File: src/rtl/alu_pkg.sv
// Shared opcode map, opcode legality check and sequencer state encoding.
// Pure declarations; no latency or flow control.
package alu_pkg;

    localparam logic [3:0] OP_ADD = 4'b0000;
    localparam logic [3:0] OP_SUB = 4'b0001;
    localparam logic [3:0] OP_INC = 4'b0010;
    localparam logic [3:0] OP_DEC = 4'b0011;
    localparam logic [3:0] OP_NEG = 4'b0100;
    localparam logic [3:0] OP_ABS = 4'b0101;
    localparam logic [3:0] OP_SHL = 4'b0111;
    localparam logic [3:0] OP_AND = 4'b1000;
    localparam logic [3:0] OP_OR  = 4'b1001;
    localparam logic [3:0] OP_XOR = 4'b1010;

    typedef enum logic [2:0] {
        S_LOAD_A  = 3'd0,
        S_LOAD_B  = 3'd1,
        S_LOAD_OP = 3'd2,
        S_EXEC    = 3'd3,
        S_SHOW    = 3'd4
    } seq_state_t;

    // 0110 is a hole in the ALU decode; everything above XOR is unassigned.
    function automatic logic is_legal_op(logic [3:0] op);
        return (op != 4'b0110) && (op <= OP_XOR);
    endfunction

endpackage

File: src/rtl/button_conditioner.sv
// Raw async button -> 2-FF sync -> optional counter debounce (DEBOUNCE_EN) -> one-cycle rising-edge pulse.
// Latency: pulse 3 clk after a clean pin rise, 3+DEB_CYCLES clk with DEBOUNCE_EN.
// Backpressure: none; a held button yields exactly one pulse.
module button_conditioner #(
    parameter int DEB_CYCLES = 500_000
) (
    input  logic clk,
    input  logic rst_n,
    input  logic btn_in,
    output logic pulse_o
);

    logic sync1_q, sync2_q;
    logic prev_q, prev_d;
    logic pulse_q, pulse_d;
    logic level;

    if (DEB_CYCLES < 1) begin : g_deb_cycles_check
        $error("DEB_CYCLES must be at least 1");
    end

    always_ff @(posedge clk or negedge rst_n) begin
        if (!rst_n) begin
            sync1_q <= 1'b0;
            sync2_q <= 1'b0;
        end else begin
            sync1_q <= btn_in;
            sync2_q <= sync1_q;
        end
    end

`ifdef DEBOUNCE_EN
    localparam int CW = (DEB_CYCLES < 2) ? 1 : $clog2(DEB_CYCLES);

    logic [CW-1:0] cnt_q, cnt_d;
    logic          deb_q, deb_d;

    // The debounced level follows the synchroniser only after it has
    // disagreed for DEB_CYCLES samples in a row; any agreement restarts.
    always_comb begin
        cnt_d = cnt_q;
        deb_d = deb_q;
        if (sync2_q == deb_q) begin
            cnt_d = '0;
        end else if (cnt_q == CW'(DEB_CYCLES - 1)) begin
            deb_d = sync2_q;
            cnt_d = '0;
        end else begin
            cnt_d = cnt_q + 1'b1;
        end
    end

    always_ff @(posedge clk or negedge rst_n) begin
        if (!rst_n) begin
            cnt_q <= '0;
            deb_q <= 1'b0;
        end else begin
            cnt_q <= cnt_d;
            deb_q <= deb_d;
        end
    end

    assign level = deb_q;
`else
    assign level = sync2_q;
`endif

    always_comb begin
        prev_d  = level;
        pulse_d = level & ~prev_q;
    end

    always_ff @(posedge clk or negedge rst_n) begin
        if (!rst_n) begin
            prev_q  <= 1'b0;
            pulse_q <= 1'b0;
        end else begin
            prev_q  <= prev_d;
            pulse_q <= pulse_d;
        end
    end

    assign pulse_o = pulse_q;

endmodule

File: src/rtl/alu_operand_sequencer.sv
// Loads ALU operand A, operand B and opcode from switches on enter presses, then snapshots result and flags.
// Latency: result captured 1 clk after opcode commit; buttons add 3 clk (3+DEB_CYCLES with DEBOUNCE_EN).
// Backpressure: none; clear aborts from any state and wins over a simultaneous enter.
module alu_operand_sequencer
    import alu_pkg::*;
#(
    parameter int N          = 6,
    parameter int DEB_CYCLES = 500_000
) (
    input  logic         clk,
    input  logic         rst_n,
    input  logic [N-1:0] sw,
    input  logic         btn_enter,
    input  logic         btn_clear,
    output logic [N-1:0] alu_a,
    output logic [N-1:0] alu_b,
    output logic [3:0]   alu_sel,
    input  logic [N-1:0] alu_out,
    input  logic [3:0]   alu_flags,
    output logic [N-1:0] res_out,
    output logic [3:0]   res_flags,
    output logic         res_valid,
    output logic         op_err,
    output logic [2:0]   state_o
);

    if (N < 4) begin : g_width_check
        $error("N must be at least 4 to carry the opcode");
    end

    logic enter_pls, clear_pls;

    button_conditioner #(.DEB_CYCLES(DEB_CYCLES)) u_enter (
        .clk     (clk),
        .rst_n   (rst_n),
        .btn_in  (btn_enter),
        .pulse_o (enter_pls)
    );

    button_conditioner #(.DEB_CYCLES(DEB_CYCLES)) u_clear (
        .clk     (clk),
        .rst_n   (rst_n),
        .btn_in  (btn_clear),
        .pulse_o (clear_pls)
    );

    seq_state_t   state_q, state_d;
    logic [N-1:0] alu_a_q, alu_a_d;
    logic [N-1:0] alu_b_q, alu_b_d;
    logic [3:0]   alu_sel_q, alu_sel_d;
    logic [N-1:0] res_out_q, res_out_d;
    logic [3:0]   res_flags_q, res_flags_d;
    logic         res_valid_q, res_valid_d;
    logic         op_err_q, op_err_d;

    always_comb begin
        state_d     = state_q;
        alu_a_d     = alu_a_q;
        alu_b_d     = alu_b_q;
        alu_sel_d   = alu_sel_q;
        res_out_d   = res_out_q;
        res_flags_d = res_flags_q;
        res_valid_d = res_valid_q;
        op_err_d    = op_err_q;

        if (clear_pls) begin
            state_d     = S_LOAD_A;
            alu_a_d     = '0;
            alu_b_d     = '0;
            alu_sel_d   = '0;
            res_out_d   = '0;
            res_flags_d = '0;
            res_valid_d = 1'b0;
            op_err_d    = 1'b0;
        end else begin
            case (state_q)
                S_LOAD_A: if (enter_pls) begin
                    alu_a_d     = sw;
                    res_valid_d = 1'b0;
                    state_d     = S_LOAD_B;
                end
                S_LOAD_B: if (enter_pls) begin
                    alu_b_d = sw;
                    state_d = S_LOAD_OP;
                end
                S_LOAD_OP: if (enter_pls) begin
                    if (is_legal_op(sw[3:0])) begin
                        alu_sel_d = sw[3:0];
                        op_err_d  = 1'b0;
                        state_d   = S_EXEC;
                    end else begin
                        op_err_d  = 1'b1;
                    end
                end
                // alu_sel changed on entry, so the ALU output has settled here.
                S_EXEC: begin
                    res_out_d   = alu_out;
                    res_flags_d = alu_flags;
                    res_valid_d = 1'b1;
                    state_d     = S_SHOW;
                end
                S_SHOW: if (enter_pls) begin
                    state_d = S_LOAD_A;
                end
                default: state_d = S_LOAD_A;
            endcase
        end
    end

    always_ff @(posedge clk or negedge rst_n) begin
        if (!rst_n) begin
            state_q     <= S_LOAD_A;
            alu_a_q     <= '0;
            alu_b_q     <= '0;
            alu_sel_q   <= '0;
            res_out_q   <= '0;
            res_flags_q <= '0;
            res_valid_q <= 1'b0;
            op_err_q    <= 1'b0;
        end else begin
            state_q     <= state_d;
            alu_a_q     <= alu_a_d;
            alu_b_q     <= alu_b_d;
            alu_sel_q   <= alu_sel_d;
            res_out_q   <= res_out_d;
            res_flags_q <= res_flags_d;
            res_valid_q <= res_valid_d;
            op_err_q    <= op_err_d;
        end
    end

    assign alu_a     = alu_a_q;
    assign alu_b     = alu_b_q;
    assign alu_sel   = alu_sel_q;
    assign res_out   = res_out_q;
    assign res_flags = res_flags_q;
    assign res_valid = res_valid_q;
    assign op_err    = op_err_q;
    assign state_o   = state_q;

endmodule
File: config.mk
export PLATFORM = ihp-sg13g2
export DESIGN_NAME = alu_operand_sequencer
export DESIGN_NICKNAME = d
export VERILOG_FILES = /design/src/rtl/alu_pkg.sv /design/src/rtl/button_conditioner.sv /design/src/rtl/alu_operand_sequencer.sv
export SDC_FILE = /design/constraint.sdc
export NUM_CORES = 1
export LEC_CHECK = 0
export ABC_AREA = 1
export BUFFER_PORTS_ARGS = -buffer_cell sg13g2_buf_1
export CAP_MARGIN = 20
export CORE_MARGIN = 20
export CORE_UTILIZATION = 50
export CTS_CLUSTER_SIZE = 6
export DETAILED_ROUTE_END_ITERATION = 8
export PLACE_DENSITY = 0.8
export SYNTH_ARGS = -nofsm -noshare
export SYNTH_HDL_FRONTEND = slang
export SYNTH_HIERARCHICAL = 1
export SYNTH_SLANG_ARGS = --single-unit
File: constraint.sdc
create_clock -name clk -period 1.2 [get_ports clk]
set_clock_uncertainty 0.2 [all_clocks]
set_input_delay 0.24 -clock clk [delete_from_list [all_inputs] [get_ports clk]]
set_output_delay 0.24 -clock clk [all_outputs]
set_load 0.05 [all_outputs]
After elaboration in Yosys (flattened, before gate mapping)

Index checks and enable logic that the tools add are counted.

Input bits: 20
Register bits: 39
Logic and storage cells: 73
Output and inout bits: 31

Muxes and demuxes: 27
Bitwise operators: 4
Eq/ne operators: 10
Order comparisons: 1
Reductions and logical operators: 15

Operator list:

| cell               | count |
|---|---|
| $mux 6             | 7 |
| $mux 4             | 6 |
| $mux 3             | 6 |
| $pmux 3 s5         | 1 |
| $ne 3x1->1 const B | 4 |
| $reduce_bool 2->1  | 6 |
| $reduce_and 2->1   | 4 |
| $eq 3x2->1 const B | 2 |
| $mux 1             | 6 |
| $reduce_and 5->1   | 1 |
| $le 4x4->1 const B | 1 |
| $ne 4x3->1 const B | 1 |
| $eq 3x1->1 const B | 1 |
| $eq 3x3->1 const B | 1 |
| $logic_not 3->1    | 1 |
| $ne 3x2->1 const B | 1 |
| $reduce_and 3->1   | 1 |
| $reduce_bool 3->1  | 1 |
| $and 1x1->1        | 2 |
| $not 1->1          | 2 |
| $pmux 1 s2         | 1 |
| $logic_and 1x1->1  | 1 |

Longest topological paths before layout

Depth after elaboration: 6
Gate-level depth with buffers: 8
Depth with buffers taken out: 8

Modules after synthesis

The synthesis kept the hierarchy.

Modules (own cells, without submodules):

| module                | sequential area each (µm²) | instances | area each (µm²) | cells an instance |
|---|---|---|---|---|
| alu_operand_sequencer | 1518.7                     | 1         | 2509.3          | 149 |
| button_conditioner    | 196.0                      | 2         | 214.1           | 6 |

Worst setup path before layout

Ideal clock, no wire load.

Path type: register to register
Start: reg state_q[0], in the netlist state_o[0]
End: reg alu_b_q[3], in the netlist alu_b[3]
Data required time: 0.877 ns
Slack: -0.014 ns
Clock period less this slack: 1.214 ns
Buffers on the path: 0
Cell stages (with the launch flop): 6
Library setup time: 0.123 ns
Arrival: 0.891 ns
Path through: dfrbpq_1 inv_1 nor3_2 inv_1 a21oi_2 mux2_1

Longest elaborated chain between the ends: 3

Ends and longest elaborated chain:

| item                        | line                         | text |
|---|---|---|
| start, declared             | alu_operand_sequencer.sv:47  | `seq_state_t state_q, state_d;` |
| start signal, assigned      | alu_operand_sequencer.sv:121 | `state_q <= state_d;` |
| $eq 3x1->1                  | alu_operand_sequencer.sv:76  | `case (state_q)` |
| $reduce_bool 2->1 (no line) | -                            |  |
| $reduce_and 2->1 (no line)  | -                            |  |
| end signal, assigned        | alu_operand_sequencer.sv:123 | `alu_b_q <= alu_b_d;` |
| end, declared               | alu_operand_sequencer.sv:49  | `logic [N-1:0] alu_b_q, alu_b_d;` |

Every way passes these cells.
A chain may end at the register's enable or synchronous reset.

Worst setup path after layout

Start: reg state_q[1], in the netlist state_o[1]
End: out state_o[1]

RTL lines:

| item          | line                        | text |
|---|---|---|
| end, declared | alu_operand_sequencer.sv:24 | `output logic [2:0] state_o` |

No word-level cell between the ends.

==> out/qor.yml <==
outcome: "completed"
cpPeakStageDelay_ns: 0.23
drtPass1Iterations: 4
grt_max_degree: 9
synth_cell_types: 17
min_period_ns: 1.129
clk_latency_ns: 0.22
fp.dieH_um: 116.7
critical_path_buf_inv_count: 1
seq_area_um2: 1914
cts_tree: "built"
post_drt_wl_per_cell_um: 21.26
cts_max_path_buffers: 2
hp-class: "reg2reg"
final_common_cell: "buf_1"
drive_above_1_share_pct: 15.12
grtUsageTotal_pct: 5.870
irDropWorstVdd_uv: 9699
worst_slew_pin_slew_ns: 0.2378
yosysWarnings: 5
post-place-ws_ns: 0.07720
crit_type: "reg2out"
power.density_nw_per_um2: 1151
cp.required_ns: 0.76
viasPerCell: 5.101
grt_pass1_vias: 1363
cp_slowest_cell: "dfrbpq_1"
leakagePower_nw: 127.7
final_hold_viol_count: 0
worst_ep_arrival_time_ns: 0.69
place_inst: 223
final_cells: 258
gp_congestion: 0.5414
clock-sinks: 39
maxCapViolations: 0
final_cell_mix: "buf_1, dfrbpq_1, inv_1"
synth_nets: 181
grt_overflow: 0
layout_setup_ws_ns: 0.07102
syn_area_um2: 2938
setup_violations: 0
port_buffers: 50
ys_seq_elements: 39
nets: 273
synth.avg_cell_area_um2: 18.25
row_count: 19
critPathCaptureType: "output pin"
fin_crit_sh_pct: 94.08
wl_mm: 5.484
taps: 0
start_util_pct: 53.59
ant_nets: 0
drv_fanout: 0
core-area_um2: 5481
fmax_mhz: 885.8
cp_top_family: "flip-flops"
grt_pass1_wl_mm: 8.661
die_area_um2: 13610
relSlewSlack_pct: 90.52
worst-path-max-fanout: 4
antenna_found_initial: 0
path_clk_slew_ns: 0.04
post-route-util_pct: 71.00
report.final.slew_viol_count: 0
fill_cells: 243
hold_slack_ns: 0.002685
synth_flop_cell: "dfrbpq_1"
root_buffer: "buf_4"
syn_to_final_growth_pct: 32.49
antennaDiodeCount: 0
numCtsBuffers: 9
yosysSeqAreaShare_pct: 65.04
multi_input_comb_area_um2: 829.2
htreeDepth: 3
dieWidth_um: 116.7
drc: 0
num_vias: 1316
io_pins: 51
start_kind: "flop"
rsz0062_at_grt: "true"
path_cells: "buf_1"
dp_hpwl_mm: 4.069
synthCells: 161
first_iter_violations: 67
layer usage:
layer   vias to the layer above  global-route usage [%]  routed length [um]
Metal5                        -                       0                   0
Metal4                        0                       0                  72
Metal3                       17                   9.392                2527
Metal2                      569                   14.78                2884
Metal1                      730                       -                   -
power by group:
group          internal, mW  switching [mW]
registers              2.30           0.145
clock network         0.333           0.290
logic                 0.369            1.04
total                  3.01            1.47
cell usage after synthesis, types with 2 or more instances:
cell,number,area (um^2)
a21oi_1,8,72.58
a21oi_2,2,29.03
buf_4,2,29.03
dfrbpq_1,39,1911
inv_1,24,130.6
inv_2,4,29.03
nand2_1,22,159.7
nand2_2,8,87.09
nand3_1,10,90.72
nor2_1,9,65.32
nor2_2,4,43.55
nor3_2,2,32.66
o21ai_1,23,208.7
layout make-up:
type | count | share of cell area, %
multi-input combinational | 91 | 21.31
timing repair buffer | 84 | 20.75
inverter | 28 | 4.149
sequential | 39 | 49.18
clock buffer | 15 | 4.476
clock inverter | 1 | 0.1399
sequential cells by signal (all words and copies together), names as in the netlist:
register,cells
u_enter/level,1
u_clear/level,1
alu_a,6
alu_sel,4
u_clear/pulse_o,1
u_clear/prev_q,1
res_valid,1
u_enter/prev_q,1
u_enter/pulse_o,1
res_flags,4
u_enter/sync1_q,1
u_clear/sync1_q,1
res_out,6
op_err,1
state_o,3
alu_b,6
cells by family (layout without fill, tap and decap cells):
logic type,Yosys count,after routing,share of synthesized area [%]
buf+inv,31,128,6.733
simple gates,56,56,16.62
mux,1,1,0.6177
flops,39,39,65.04
compound gates,34,34,10.99
worst paths after layout:
check,slack (ns),to,start,cells after the start
min,0.003,u_clear/level$_DFF_PN0_,u_clear/sync1_q$_DFF_PN0_,0
max reg2reg,0.07,alu_b[3]$_DFFE_PN0P_,state_o[0]$_DFFE_PN0P_,5
min in group asynchronous,0.15,alu_a[0]$_DFFE_PN0P_,rst_n,1
max in group asynchronous,0.40,alu_sel[2]$_DFFE_PN0P_,rst_n,2
min reg2reg,0.003,u_clear/level$_DFF_PN0_,u_clear/sync1_q$_DFF_PN0_,0
max,0.07,state_o[1],state_o[1]$_DFFE_PN0P_,1
metrics by stage:
stage                TNS (ns)  power [mW]  instance area (um^2)
floorplan                   0       3.443                  2939
global placement            0       3.795                  3433
detailed placement          0       3.816                  3433
CTS                         0       4.478                  3857
global route        -0.009099       4.701                  3892
finish                      0       4.479                  3892
what timing repair did:
item | CTS | global route
setup buffers | 0 | 4
endpoints found under the setup margin | 0 | 7
hold buffers | 15 | 0
resized for setup | 0 | 3
endpoints found under the hold margin | 16 | 0
Note: power is estimated with default switching activity, not from simulation.
